File: src/rtl/cdec_bus_pkg.sv
// Shared encodings for the CDEC memory-bus sequencer: core ops, FSM states,
// access owner and the value returned when an access times out.
package cdec_bus_pkg;
  typedef enum logic [1:0] {
    OP_IDLE = 2'b00,
    OP_WR   = 2'b01,
    OP_RD   = 2'b10,
    OP_RSV  = 2'b11
  } op_e;

  typedef enum logic [1:0] {
    S_IDLE,
    S_ACCESS,
    S_RESP_CORE,
    S_RESP_DBG
  } state_e;

  typedef enum logic {
    OWN_CORE = 1'b0,
    OWN_DBG  = 1'b1
  } owner_e;

  localparam int              MAX_DW    = 64;
  localparam logic [MAX_DW-1:0] ERR_RDATA = '1;
endpackage

File: src/rtl/cdec_mem_bus_ctrl_if.sv
// Core, memory and debug signals of the sequencer. The controller takes the
// slave view; whoever plays core + memory + debugger takes the master view.
interface cdec_mem_bus_ctrl_if #(
  parameter int DW = 8,
  parameter int AW = 8
);
  logic [1:0]    req_rw;
  logic [AW-1:0] req_adrs;
  logic [DW-1:0] req_wdata;
  logic          core_stall;
  logic [DW-1:0] core_rdata;
  logic [AW-1:0] mem_adrs;
  logic [DW-1:0] mem_wdata;
  logic          mem_wr_en;
  logic          mem_rd_en;
  logic [DW-1:0] mem_rdata;
  logic          mem_ready;
  logic          dbg_req;
  logic [AW-1:0] dbg_adrs;
  logic [DW-1:0] dbg_rdata;
  logic          dbg_valid;
  logic          bus_err;
  logic          err_clr;

  modport slave (
    input  req_rw, req_adrs, req_wdata, mem_rdata, mem_ready, dbg_req, dbg_adrs, err_clr,
    output core_stall, core_rdata, mem_adrs, mem_wdata, mem_wr_en, mem_rd_en,
           dbg_rdata, dbg_valid, bus_err
  );

  modport master (
    output req_rw, req_adrs, req_wdata, mem_rdata, mem_ready, dbg_req, dbg_adrs, err_clr,
    input  core_stall, core_rdata, mem_adrs, mem_wdata, mem_wr_en, mem_rd_en,
           dbg_rdata, dbg_valid, bus_err
  );
endinterface

File: src/rtl/cdec_wait_timer.sv
// Wait-state down-counter and timeout up-counter for one memory access.
// Both are loaded on access start, advance only while the access runs, and saturate.
module cdec_wait_timer #(
  parameter int WAIT_CYC = 0,
  parameter int TIMEOUT  = 255
) (
  input  logic i_clk,
  input  logic i_rst_n,
  input  logic i_start,
  input  logic i_run,
  output logic o_wait_done,
  output logic o_timed_out
);
  localparam int            TW    = $clog2(TIMEOUT + 1);
  localparam logic [3:0]    WLOAD = 4'(WAIT_CYC);
  // r_tcnt counts completed ACCESS cycles, so the TIMEOUT-th cycle sees TIMEOUT-1
  localparam logic [TW-1:0] TLIM  = TW'(TIMEOUT - 1);

  logic [3:0]    r_wcnt;
  logic [TW-1:0] r_tcnt;

  always_ff @(posedge i_clk) begin
    if (!i_rst_n) begin
      r_wcnt <= '0;
      r_tcnt <= '0;
    end else if (i_start) begin
      r_wcnt <= WLOAD;
      r_tcnt <= '0;
    end else if (i_run) begin
      if (r_wcnt != '0) r_wcnt <= r_wcnt - 4'd1;
      if (r_tcnt != TLIM) r_tcnt <= r_tcnt + TW'(1);
    end
  end

  assign o_wait_done = (r_wcnt == '0);
  assign o_timed_out = (r_tcnt == TLIM);
endmodule

File: src/rtl/cdec_mem_bus_ctrl.sv
// Memory-bus sequencer for a CDEC core: wait states, ready handshake with
// timeout, core stall, arbitrated debug read port and a sticky bus error.
module cdec_mem_bus_ctrl
  import cdec_bus_pkg::*;
#(
  parameter int DW       = 8,
  parameter int AW       = 8,
  parameter int WAIT_CYC = 0,
  parameter int TIMEOUT  = 255
) (
  input  logic               clock,
  input  logic               reset_N,
  cdec_mem_bus_ctrl_if.slave bus
);
  state_e        r_state, w_next;
  owner_e        r_owner;
  logic [AW-1:0] r_mem_adrs;
  logic [DW-1:0] r_mem_wdata, r_core_rdata, r_dbg_rdata, w_rdata;
  logic          r_wr_en, r_rd_en, r_bus_err;
  logic          w_core_req, w_accept_core, w_accept_dbg, w_done, w_tmo, w_set_err;
  logic          w_wait_done, w_timed_out;

  assign w_core_req = (bus.req_rw == OP_WR) || (bus.req_rw == OP_RD);

  cdec_wait_timer #(.WAIT_CYC(WAIT_CYC), .TIMEOUT(TIMEOUT)) u_timer (
    .i_clk       (clock),
    .i_rst_n     (reset_N),
    .i_start     (w_accept_core | w_accept_dbg),
    .i_run       (r_state == S_ACCESS),
    .o_wait_done (w_wait_done),
    .o_timed_out (w_timed_out)
  );

  always_ff @(posedge clock) begin
    if (!reset_N) r_state <= S_IDLE;
    else          r_state <= w_next;
  end

  always_comb begin
    w_next        = r_state;
    w_accept_core = 1'b0;
    w_accept_dbg  = 1'b0;
    w_done        = 1'b0;
    w_tmo         = 1'b0;
    w_set_err     = 1'b0;
    case (r_state)
      S_IDLE: begin
        if (w_core_req) begin
          w_accept_core = 1'b1;
          w_next        = S_ACCESS;
        end else if (bus.req_rw == OP_RSV) begin
          w_set_err = 1'b1;
        end else if (bus.dbg_req) begin
          w_accept_dbg = 1'b1;
          w_next       = S_ACCESS;
        end
      end
      S_ACCESS: begin
        // a completing memory wins over a timeout landing in the same cycle
        if (w_wait_done && bus.mem_ready) begin
          w_done = 1'b1;
          w_next = (r_owner == OWN_DBG) ? S_RESP_DBG : S_RESP_CORE;
        end else if (w_timed_out) begin
          w_tmo     = 1'b1;
          w_set_err = 1'b1;
          w_next    = (r_owner == OWN_DBG) ? S_RESP_DBG : S_RESP_CORE;
        end
      end
      default: w_next = S_IDLE;
    endcase
  end

  assign w_rdata = w_done ? bus.mem_rdata : ERR_RDATA[DW-1:0];

  always_ff @(posedge clock) begin
    if (!reset_N) begin
      r_owner      <= OWN_CORE;
      r_mem_adrs   <= '0;
      r_mem_wdata  <= '0;
      r_core_rdata <= '0;
      r_dbg_rdata  <= '0;
      r_wr_en      <= 1'b0;
      r_rd_en      <= 1'b0;
      r_bus_err    <= 1'b0;
    end else begin
      if (w_accept_core) begin
        r_owner     <= OWN_CORE;
        r_mem_adrs  <= bus.req_adrs;
        r_mem_wdata <= bus.req_wdata;
        r_wr_en     <= (bus.req_rw == OP_WR);
        r_rd_en     <= (bus.req_rw == OP_RD);
      end else if (w_accept_dbg) begin
        r_owner    <= OWN_DBG;
        r_mem_adrs <= bus.dbg_adrs;
        r_rd_en    <= 1'b1;
      end else if (w_done || w_tmo) begin
        r_wr_en <= 1'b0;
        r_rd_en <= 1'b0;
        if (r_rd_en) begin
          if (r_owner == OWN_DBG) r_dbg_rdata  <= w_rdata;
          else                    r_core_rdata <= w_rdata;
        end
      end
      if (w_set_err)        r_bus_err <= 1'b1;
      else if (bus.err_clr) r_bus_err <= 1'b0;
    end
  end

  assign bus.core_stall = w_core_req && (r_state != S_RESP_CORE);
  assign bus.core_rdata = r_core_rdata;
  assign bus.mem_adrs   = r_mem_adrs;
  assign bus.mem_wdata  = r_mem_wdata;
  assign bus.mem_wr_en  = r_wr_en;
  assign bus.mem_rd_en  = r_rd_en;
  assign bus.dbg_rdata  = r_dbg_rdata;
  assign bus.dbg_valid  = (r_state == S_RESP_DBG);
  assign bus.bus_err    = r_bus_err;
endmodule

File: src/flat_wrapper.sv
// flat-port wrapper written by rule: the top's interface ports become plain ports
module cdec_mem_bus_ctrl_flat import cdec_bus_pkg::*;
#(
  parameter int DW       = 8,
  parameter int AW       = 8,
  parameter int WAIT_CYC = 0,
  parameter int TIMEOUT  = 255
)
  (clock, reset_N, bus_req_rw, bus_req_adrs, bus_req_wdata, bus_mem_rdata, bus_mem_ready, bus_dbg_req, bus_dbg_adrs, bus_err_clr, bus_core_stall, bus_core_rdata, bus_mem_adrs, bus_mem_wdata, bus_mem_wr_en, bus_mem_rd_en, bus_dbg_rdata, bus_dbg_valid, bus_bus_err);
  cdec_mem_bus_ctrl_if #(.DW(DW), .AW(AW)) bus_i ();
  input  logic clock;
  input  logic reset_N;
  input wire logic [$bits(bus_i.req_rw)-1:0] bus_req_rw;
  input wire logic [$bits(bus_i.req_adrs)-1:0] bus_req_adrs;
  input wire logic [$bits(bus_i.req_wdata)-1:0] bus_req_wdata;
  input wire logic [$bits(bus_i.mem_rdata)-1:0] bus_mem_rdata;
  input wire logic [$bits(bus_i.mem_ready)-1:0] bus_mem_ready;
  input wire logic [$bits(bus_i.dbg_req)-1:0] bus_dbg_req;
  input wire logic [$bits(bus_i.dbg_adrs)-1:0] bus_dbg_adrs;
  input wire logic [$bits(bus_i.err_clr)-1:0] bus_err_clr;
  output wire logic [$bits(bus_i.core_stall)-1:0] bus_core_stall;
  output wire logic [$bits(bus_i.core_rdata)-1:0] bus_core_rdata;
  output wire logic [$bits(bus_i.mem_adrs)-1:0] bus_mem_adrs;
  output wire logic [$bits(bus_i.mem_wdata)-1:0] bus_mem_wdata;
  output wire logic [$bits(bus_i.mem_wr_en)-1:0] bus_mem_wr_en;
  output wire logic [$bits(bus_i.mem_rd_en)-1:0] bus_mem_rd_en;
  output wire logic [$bits(bus_i.dbg_rdata)-1:0] bus_dbg_rdata;
  output wire logic [$bits(bus_i.dbg_valid)-1:0] bus_dbg_valid;
  output wire logic [$bits(bus_i.bus_err)-1:0] bus_bus_err;
  assign bus_i.req_rw = bus_req_rw;
  assign bus_i.req_adrs = bus_req_adrs;
  assign bus_i.req_wdata = bus_req_wdata;
  assign bus_i.mem_rdata = bus_mem_rdata;
  assign bus_i.mem_ready = bus_mem_ready;
  assign bus_i.dbg_req = bus_dbg_req;
  assign bus_i.dbg_adrs = bus_dbg_adrs;
  assign bus_i.err_clr = bus_err_clr;
  assign bus_core_stall = bus_i.core_stall;
  assign bus_core_rdata = bus_i.core_rdata;
  assign bus_mem_adrs = bus_i.mem_adrs;
  assign bus_mem_wdata = bus_i.mem_wdata;
  assign bus_mem_wr_en = bus_i.mem_wr_en;
  assign bus_mem_rd_en = bus_i.mem_rd_en;
  assign bus_dbg_rdata = bus_i.dbg_rdata;
  assign bus_dbg_valid = bus_i.dbg_valid;
  assign bus_bus_err = bus_i.bus_err;
  cdec_mem_bus_ctrl #(.DW(DW), .AW(AW), .WAIT_CYC(WAIT_CYC), .TIMEOUT(TIMEOUT)) u_core (.clock(clock), .reset_N(reset_N), .bus(bus_i));
endmodule
File: config.mk
export PLATFORM = asap7
export DESIGN_NAME = cdec_mem_bus_ctrl_flat
export DESIGN_NICKNAME = d
export VERILOG_FILES = /design/src/rtl/cdec_bus_pkg.sv /design/src/rtl/cdec_mem_bus_ctrl_if.sv /design/src/rtl/cdec_wait_timer.sv /design/src/rtl/cdec_mem_bus_ctrl.sv /design/src/flat_wrapper.sv
export SDC_FILE = /design/constraint.sdc
export NUM_CORES = 1
export LEC_CHECK = 0
export BUFFER_PORTS_ARGS = -buffer_cell BUFx2_ASAP7_75t_R
export CAP_MARGIN = 20
export CORE_MARGIN = 1.5
export CORE_UTILIZATION = 48
export CORNER = BC
export CTS_CLUSTER_SIZE = 10
export DETAILED_ROUTE_END_ITERATION = 8
export PLACE_DENSITY = 0.78
export SYNTH_ARGS = -nofsm -noshare
export SYNTH_HDL_FRONTEND = slang
export SYNTH_SLANG_ARGS = --single-unit
File: constraint.sdc
# times in ps, capacitances in fF
create_clock -name clock -period 200 [get_ports clock]
set_input_delay 20 -clock clock [delete_from_list [all_inputs] [get_ports clock]]
set_output_delay 20 -clock clock [all_outputs]
set_load 1 [all_outputs]
==> flow_summary.toml, run 1 <==
[clocking]
clk_path_buf_depth = 2
cts_root_buffer = "BUFx2"
clk_latency_ps = 42
clock-sinks = 50
cts_tree = "done"
htree_levels = 2
clkSlewWorstSetupHoldPaths_ps = 31
cts_inserted_buffers = 5

[pwr]
p_int_w = 0.000575
power.combinational.fraction_pct = 24.1
ir_drop_mv = 3.59
power_density_mw_per_mm2 = 18000
switching_share_pct = 28.2
leakagePower_nw = 27.4
power_switching_w = 0.000226
clockPowerShare_pct = 23.5
p_seq_share_pct = 52.4

[sta]
skew_ps = 4.19
worstMarginPinSlew_ps = 72.8
rsz0062_at_grt = "no"
finalHoldViolCount = 0
tns_ps = 0
timing.final.crit_period_ps = 194
maxSlewViolCount = 0
setup_viol = 0
clock.fmax_mhz = 5150
slew_headroom_pct = 77.3
fin_crit_sh_pct = 97.0

[critical_path]
cp.arrival_ps = 229
crit_type = "reg -> reg"
path_max_fanout = 20
end_kind = "register"
crit_required_ps = 235
critPathLaunchType = "register"

[floorplanning]
die_w_um = 11.5
start_util_pct = 48.8
rows = 31
die_area_um2 = 132
pin_count = 76
coreArea_um2 = 71.0
die_h_um = 11.5

[cells_and_area]
antenna_cells = 0
syn_to_final_growth_pct = 28.0
num-nets-final = 419
final_area_um2 = 44.4
final_util_pct = 62.5
drive_gt1_share_pct = 45.7
mostFrequentLayoutCell = "BUFx2"
final_cells = 443
mostFrequentLayoutCells = "BUFx2 (105), DFFHQNx1 (49), INVx1 (45), NAND2x1 (26), OA211x2 (24)"

[route]
wl_m4_um = 80
wl_m2_um = 289
route.detailed.drc = 0
via_per_inst = 6.25
m3WireLength_um = 330
post_drt_wl_per_cell_um = 1.66
drt-pass1-iter-count = 2
drt-initial-drc-count = 84
vias = 2768
finalWirelength_um = 734
drtAntennaViolNets = 0

[synthesis]
netlist.area_leader.share_pct = 42.1
ys_seq_elements = 50
synthTopCellsByArea = "DFFHQNx1 (42%), OA211x2 (8.1%), NAND2x1 (6.6%), INVx1 (5.7%), AND3x1 (5.3%)"
synth_area_leader_cell = "DFFHQNx1"
synth_fp_nets = 312
synthesis.area_per_instance_um2 = 0.127
yosysSeqAreaShare_pct = 42.1
synthCells = 273
netlist_area_um2 = 34.7
synth_warnings = 1
yosysUniqueCellTypes = 27

[global_route]
gr-usage-all-layers_pct = 6.78
overflow = 0
grt_max_degree = 30
grt_pass1_vias = 2657
grt_first_pass_wirelength_um = 1200

[placed_design]
port_buffers = 75
routabilityCongestion = 0.531
dp.cells = 409
placed_cell_area_um2 = 41.7
hpwl_um = 552

[hold_path]
min_path_type = "in -> reg"

[status]
status = "completed"

[job]
drv_cap = 0
cell type report:
| cell class | instances | area, um^2 |
|---|---|---|
| Tap cell | 62 | 1.81 |
| Multi-Input combinational cell | 162 | 16.4 |
| Clock buffer | 8 | 0.714 |
| Timing Repair Buffer | 116 | 8.86 |
| Sequential cell | 50 | 14.6 |
| Fill cell | 376 | 26.6 |
| Inverter | 45 | 1.97 |
path summary, 6_finish.rpt:
check | start | to | slack (ps) | depth (start not counted)
worst max-delay path | u_core.r_state[0]$_SDFFE_PN0P_ | u_core.bus.mem_adrs[7]$_SDFFE_PN0P_ | 6 | 7
worst min-delay path | bus_req_rw[0] | u_core.bus.mem_rd_en$_SDFFE_PN0P_ | 2 | 3
worst max register to register | u_core.r_state[0]$_SDFFE_PN0P_ | u_core.bus.mem_adrs[7]$_SDFFE_PN0P_ | 6 | 7
worst min register to register | u_core.bus.mem_adrs[6]$_SDFFE_PN0P_ | u_core.bus.mem_adrs[6]$_SDFFE_PN0P_ | 37 | 1
repair_timing:
action,CTS,global route
hold buffers,25,0
setup endpoints to repair,0,8
setup buffers,0,1
gates resized for setup,0,1
endpoints found under the hold margin,17,0
stage by stage:
stage / setup WS (ps) / hold WS [ps] / total power, W
after floorplan: 0.578 / 23.9 / 0.000557
after global placement: 11.9 / 35.1 / 0.000610
after detailed placement: 10.1 / 35.3 / 0.000612
after CTS: 3.90 / 1.35 / 0.000802
after global routing: 0.569 / 0.435 / 0.000821
final: 5.94 / 2.29 / 0.000800
Yosys cell counts:
cell type,instances
NAND2x1,26
OR5x1,1
OA21x2,5
NAND3x1,1
XOR2x2,2
DFFHQNx1,50
AND3x1,21
BUFx2,12
AND4x1,2
AND3x2,2
OAI22x1,8
OR4x2,1
AND2x2,5
OAI21x1,2
OA222x2,1
OA211x2,24
OR4x1,3
OR3x1,15
BUFx12f,2
OA33x2,1
XNOR2x2,1
AOI21x1,12
OR2x2,7
AO21x1,14
INVx1,45
NOR2x1,8
BUFx6f,2
kinds of logic after synthesis:
family          Yosys count  synth area share, %
buf+inv                  61                 10.6
simple gates             92                 23.9
compound gates           67                 22.1
xor+xnor                  3                 1.39
flops                    50                 42.1
critical path, cell delays in order, from the launching register on:
cell and delay (ps):
DFFHQNx2 60, AND2x2 24, BUFx6f 18, NAND2x1 10, BUFx3 28, AOI21x1 12
OAI22x1 12, BUFx2 16
sequential cells by signal (all words and copies together), names as in the netlist:
name and flops:
u_core.bus.dbg_rdata 8, u_core.r_owner 1, u_core.bus.mem_adrs 8, u_core.bus.core_rdata 8, u_core.u_timer.r_tcnt 8, u_core.bus.bus_err 1, u_core.bus.mem_wdata 8, u_core.bus.mem_wr_en 1
u_core.u_timer.r_wcnt 4, u_core.r_state 2, u_core.bus.mem_rd_en 1
power by group through the flow:
stage          logic (W)  registers (W)  clock network (W)
2_1_floorplan   0.000127       0.000430                  0
3_3_place_gp    0.000176       0.000434                  0
3_5_place_dp    0.000178       0.000434                  0
4_1_cts         0.000193       0.000419           0.000189
5_1_grt         0.000202       0.000421           0.000198
6_report        0.000193       0.000419           0.000188
per-layer routing:
layer / up-vias / share of wire, % / GRT usage [%]
M1: 1130 / - / -
M2: 1435 / 39 / 14.4
M3: 162 / 45 / 13.0
M4: 41 / 11 / 3.33
M5: 0 / 4.6 / 2.55
M6: 0 / 0 / 0
M7: - / 0 / 0
(Power assumes the default switching activity.)
==> inputs of run 2 (changes only) <==
--- a/config.mk
+++ b/config.mk
@@ -5,10 +5,10 @@
 export SDC_FILE = /design/constraint.sdc
 export NUM_CORES = 1
 export LEC_CHECK = 0
+export ABC_AREA = 1
 export BUFFER_PORTS_ARGS = -buffer_cell BUFx2_ASAP7_75t_R
-export CAP_MARGIN = 20
 export CORE_MARGIN = 1.5
-export CORE_UTILIZATION = 48
+export CORE_UTILIZATION = 49
 export CORNER = BC
 export CTS_CLUSTER_SIZE = 10
 export DETAILED_ROUTE_END_ITERATION = 8
@@ -16,3 +16,4 @@
 export SYNTH_ARGS = -nofsm -noshare
 export SYNTH_HDL_FRONTEND = slang
 export SYNTH_SLANG_ARGS = --single-unit
+export TNS_END_PERCENT = 5
==> run 2 against run 1 <==
Net effect: global-route usage about the same; clock skew increased by 0.61 ps; area after synthesis rose by 10%; final area is 8.6% higher; worst hold slack got worse by 0.63 ps; largest cell class unchanged.
==> flow_summary.toml, run 2 <==
[clocking]
cts_root_buffer = "BUFx2"
clkSlewWorstSetupHoldPaths_ps = 32
clk_path_buf_depth = 2
htree_levels = 2
cts_inserted_buffers = 5
cts_tree = "done"
clock-sinks = 50
clk_latency_ps = 43

[placed_design]
port_buffers = 75
pre_cts_ws_ps = 6.97
hpwl_um = 601
routabilityCongestion = 0.505

[global_route]
overflow = 0
grt_max_degree = 19
grt_pass1_vias = 2724
grt_busiest_layer = "M2"
grt_util_m2_pct = 16.1
grt_first_pass_wirelength_um = 1250
use_m3_pct = 12.7
gr-usage-all-layers_pct = 6.82
grtUsagem4_pct = 2.20

[sta]
finalHoldViolCount = 0
skew_ps = 4.80
setup_slack_ps = 8.19
maxSlewViolCount = 0
setup_viol = 0
rsz0062_at_grt = "no"
worstMarginPinSlew_ps = 76.5
tns_ps = 0
timing.final.crit_period_ps = 192
fin_crit_sh_pct = 95.9
slew_headroom_pct = 76.1
clock.fmax_mhz = 5210

[route]
route.detailed.drc = 0
post_drt_wl_per_cell_um = 1.71
drt-pass1-iter-count = 3
drtAntennaViolNets = 0
vias = 2872
finalWirelength_um = 783
via_per_inst = 6.26
drt-initial-drc-count = 53

[synthesis]
netlist.area_leader.share_pct = 38.1
synth_xor_area_share_pct = 1.26
yosysUniqueCellTypes = 30
ys_seq_elements = 50
synth_fa_ha_area_share_pct = 0
synth_warnings = 1
synthFlopType = "DFFHQNx1"
synthCells = 293
yosysMostFrequentCell = "INVx1"
synth_compound_area_share_pct = 26.6
postSynth.asyncResetShare_pct = 0
synth_comb_area_leader = "compound AO/OA/AOI/OAI gates"
yosysSeqAreaShare_pct = 38.1
synth_area_leader_cell = "DFFHQNx1"
synthTopCellsByCount = "INVx1 (53), DFFHQNx1 (50), AOI21x1 (24), OA21x2 (22), NAND3x1 (20)"
synthesis.area_per_instance_um2 = 0.131
yosys.area_share.simple_pct = 24.8
synthTopCellsByArea = "DFFHQNx1 (38%), NAND3x1 (8.4%), AOI21x1 (7.3%), INVx1 (6.1%), OA21x2 (5.9%)"
synth_fp_nets = 332
netlist_area_um2 = 38.3

[cells_and_area]
syn_to_final_growth_pct = 25.9
drive_gt1_share_pct = 41.8
antenna_cells = 0
mostFrequentLayoutCell = "BUFx2"
mostFrequentLayoutCells = "BUFx2 (93), INVx1 (53), DFFHQNx1 (50), AOI21x1 (24), OA21x2 (22)"
num-nets-final = 434

[hold_path]
min_path_type = "in -> reg"

[critical_path]
slowest_stage = "DFFHQNx1"
crit_type = "reg -> reg"
critPathLaunchType = "register"
end_kind = "register"
crit_required_ps = 229
crit_chain = "BUFx3 -> INVx1 -> NOR2x2 -> INVx2 -> AOI21x1 -> INVx2 -> BUFx6f -> OAI21x1 -> AOI21x1"
path_max_fanout = 16
cp.arrival_ps = 221
critPathTopFamily = "buffers and inverters"
path_buf_inv = 5
cpPeakStageDelay_ps = 48

[floorplanning]
coreArea_um2 = 76.0
rows = 32
die_h_um = 11.8
pin_count = 76
die_area_um2 = 140
start_util_pct = 50.3
die_w_um = 11.8

[status]
status = "completed"

[pwr]
power_density_mw_per_mm2 = 18100
leakagePower_nw = 29.3
report.power.total_w = 0.000874
ir_drop_mv = 5.66

[job]
drv_cap = 0
[run 2: changes by cell type in the layout (fill, tap and decap cells not counted), sizes merged, moves of 7 or more]
cell,previous run,this run
BUF,124,114
AOI21,12,24
OAI22,8,0
NAND2,26,15
OAI21,2,18
OA21,5,22
NAND3,1,20
OR2,7,0
AO22,0,8
AND3,23,13
INV,45,56
OA211,24,2
[run 2: worst min-delay path, cell delays in order]
cell and delay, ps:
BUFx2 17, OAI21x1 12, AOI21x1 7
[run 2: stage by stage]
step | util (%) | hold slack [ps] | instance area (um^2) | instances
detailed placement | 60.4 | 37.8 | 45.9 | 434
floorplan | - | 24.4 | 38.3 | 293
CTS | 62.3 | 0.136 | 47.4 | 450
global placement | 60.4 | 36.2 | 45.9 | 434
finish | 63.3 | 1.66 | 48.2 | 459
global route | 63.3 | 0.415 | 48.2 | 459
[run 2: worst paths after layout]
kind                                           end                                   from  depth (start not counted)  slack, ps
max           u_core.bus.dbg_rdata[1]$_SDFFE_PN0P_         u_core.r_state[1]$_SDFFE_PN0P_                          9          8
min              u_core.bus.mem_rd_en$_SDFFE_PN0P_                          bus_req_rw[1]                          3          2
max reg2reg   u_core.bus.dbg_rdata[1]$_SDFFE_PN0P_         u_core.r_state[1]$_SDFFE_PN0P_                          9          8
min reg2reg  u_core.u_timer.r_tcnt[1]$_SDFFE_PP0P_  u_core.u_timer.r_tcnt[1]$_SDFFE_PP0P_                          1         39
[run 2: kinds of logic (layout without fill, tap and decap cells)]
family	Yosys count	after routing
AOI/OAI and AO/OA	89	89
xor gates and xnor gates	3	3
buffers and inverters	68	170
DFF	50	50
and+or+nand+nor	83	83
[run 2: metal layers]
metal	part of all wire (%)	vias to the layer above	wire [um]
M1	-	1168	-
M2	39	1499	308
M3	45	164	356
M4	9.8	41	77
M5	5.2	0	41
M6	0	0	0
M7	0	-	0
[run 2: final cells by class]
| class | instances | area [um^2] |
|---|---|---|
| Clock buffer | 7 | 0.831 |
| Multi-Input combinational cell | 175 | 20.2 |
| Tap cell | 64 | 1.87 |
| Timing Repair Buffer | 107 | 8.19 |
| Sequential cell | 50 | 14.6 |
| Fill cell | 386 | 27.9 |
| Inverter | 56 | 2.51 |
[run 2: timing repair]
action / in CTS / in global routing
resized for setup: 0 / 1
setup buffers: 1 / 4
hold buffers: 8 / 5
endpoints found under the setup margin: 5 / 16
endpoints found under the hold margin: 8 / 5
pin swaps: 0 / 1
cloned: 0 / 0
[run 2: power by group]
group	total [W]	switching (W)	internal [W]
logic	0.000234	0.000127	0.000108
registers	0.000417	0.00000961	0.000407
clock network	0.000223	0.000120	0.000102
total	0.000874	0.000257	0.000617
==> inputs of run 3 (changes only) <==
--- a/config.mk
+++ b/config.mk
@@ -12,7 +12,9 @@
 export CORNER = BC
 export CTS_CLUSTER_SIZE = 10
 export DETAILED_ROUTE_END_ITERATION = 8
-export PLACE_DENSITY = 0.78
+export MAX_ROUTING_LAYER = M5
+export PLACE_DENSITY = 0.88
+export SLEW_MARGIN = 20
 export SYNTH_ARGS = -nofsm -noshare
 export SYNTH_HDL_FRONTEND = slang
 export SYNTH_SLANG_ARGS = --single-unit
==> run 3 against run 2 <==
Net effect: final area down 0.21%; setup slack worse by 4.7 ps; via count down 1.0%; sequential power about the same; worst hold slack worse by 0.88 ps; utilization down 0.13 points; global-route usage up 2.2 points; wire length up 1.8%; total power up 5.0%; critical path depth down 2; largest power group unchanged.
==> flow_summary.toml, run 3 (synthesis results as in run 2) <==
[route]
m3WireLength_um = 363
wl_m2_um = 285
wl_m4_um = 77
drt-initial-drc-count = 32
vias = 2842
drtAntennaViolNets = 0
route.detailed.drc = 0
via_per_inst = 6.23
drt-pass1-iter-count = 4
post_drt_wl_per_cell_um = 1.75
finalWirelength_um = 797

[hold_path]
min_path_type = "in -> reg"

[critical_path]
crit_chain = "INVx1 -> NOR2x2 -> INVx2 -> AOI21x1 -> BUFx6f -> NAND3x1 -> AOI21x1"
crit_required_ps = 231
path_buf_inv = 3
critPathLaunchType = "register"
critPathTopFamily = "buffers and inverters"
cpPeakStageDelay_ps = 55
path_max_fanout = 16
crit_type = "reg -> reg"
slowest_stage = "DFFHQNx1"
cp.arrival_ps = 227
cpMostUsedCell = "AOI21x1"
end_kind = "register"

[placed_design]
routabilityCongestion = 0.577
port_buffers = 75
hpwl_um = 612

[sta]
tns_ps = 0
clock.fmax_mhz = 5090
maxSlewViolCount = 0
fin_crit_sh_pct = 98.2
worstMarginPinSlew_ps = 73.3
skew_ps = 3.84
setup_viol = 0
timing.final.crit_period_ps = 196
slew_headroom_pct = 77.1
finalHoldViolCount = 0
rsz0062_at_grt = "yes"

[cells_and_area]
drive_gt1_share_pct = 41.6
mostFrequentLayoutCells = "BUFx2 (96), INVx1 (53), DFFHQNx1 (50), AOI21x1 (24), OA21x2 (22)"
antenna_cells = 0
final_util_pct = 63.2
mostFrequentLayoutCell = "BUFx2"
num-nets-final = 430
syn_to_final_growth_pct = 25.6

[global_route]
grt_max_degree = 20
grt_pass1_vias = 2715
gr-usage-all-layers_pct = 8.97
grt_first_pass_wirelength_um = 1250
overflow = 0

[floorplanning]
die_area_um2 = 140
coreArea_um2 = 76.0
start_util_pct = 50.3
die_w_um = 11.8
rows = 32
pin_count = 76
die_h_um = 11.8

[clocking]
cts_inserted_buffers = 5
clkSlewWorstSetupHoldPaths_ps = 35
cts_root_buffer = "BUFx2"
clock-sinks = 50
htree_levels = 2
clk_path_buf_depth = 2
clk_latency_ps = 42
cts_tree = "done"

[status]
status = "completed"

[pwr]
power_density_mw_per_mm2 = 19100
report.power.total_w = 0.000918
leakagePower_nw = 29.1
ir_drop_mv = 5.53

[job]
drv_cap = 0
[run 3: worst paths after layout]
kind / startpoint / end / slack (ps) / cells after the start
worst min-delay path: bus_req_rw[1] / u_core.bus.mem_rd_en$_SDFFE_PN0P_ / 0.8 / 3
worst max-delay path: u_core.r_state[1]$_SDFFE_PN0P_ / u_core.bus.dbg_rdata[6]$_SDFFE_PN0P_ / 4 / 7
worst min register to register: u_core.u_timer.r_tcnt[1]$_SDFFE_PP0P_ / u_core.u_timer.r_tcnt[1]$_SDFFE_PP0P_ / 37 / 1
worst max register to register: u_core.r_state[1]$_SDFFE_PN0P_ / u_core.bus.dbg_rdata[6]$_SDFFE_PN0P_ / 4 / 7
[run 3: through the flow]
step	cells	instance area [um^2]	hold WS (ps)	setup slack (ps)
global placement	431	45.6	36.0	6.32
floorplan	293	38.3	24.4	2.59
CTS	449	47.5	0.00959	0.841
finish	456	48.1	0.787	3.51
global route	456	48.1	0.0323	-4.82
detailed placement	431	45.6	36.7	1.43
[run 3: cell type report]
| cell class | instances | area [um^2] |
|---|---|---|
| fill | 363 | 28.0 |
| multi-input combinational | 175 | 20.2 |
| sequential | 50 | 14.6 |
| timing repair buffer | 103 | 7.74 |
| inverter | 56 | 2.52 |
| tap | 64 | 1.87 |
| clock buffer | 8 | 1.15 |
[run 3: what timing repair did]
action                     CTS  global route
setup endpoints to repair    0            28
hold buffers                10             6
hold endpoints to repair    10             6
setup buffers                0             1
gates resized for setup      0             3
[run 3: where the power goes]
group	total, W	switching [W]	leakage, nW	internal [W]
sequential	0.000417	0.00000977	8.18	0.000407
combinational	0.000228	0.000126	19.9	0.000102
clock	0.000273	0.000126	0.989	0.000147
total	0.000918	0.000261	29.1	0.000657
[run 3: worst reg2reg max path: cells and delay by family (launching register included)]
family	cells	stage delay (ps)
and+or+nand+nor	2	40
DFF	1	55
AOI/OAI and AO/OA	2	34
buffers and inverters	3	58
[run 3: layer usage]
layer / vias to the layer above / global-route usage, % / part of all wire, %
M2: 1474 / 14.9 / 36
M6: 0 / - / 0
M3: 158 / 12.9 / 46
M7: - / - / 0
M1: 1162 / - / -
M4: 48 / 1.94 / 9.7
M5: 0 / 4.17 / 8.8
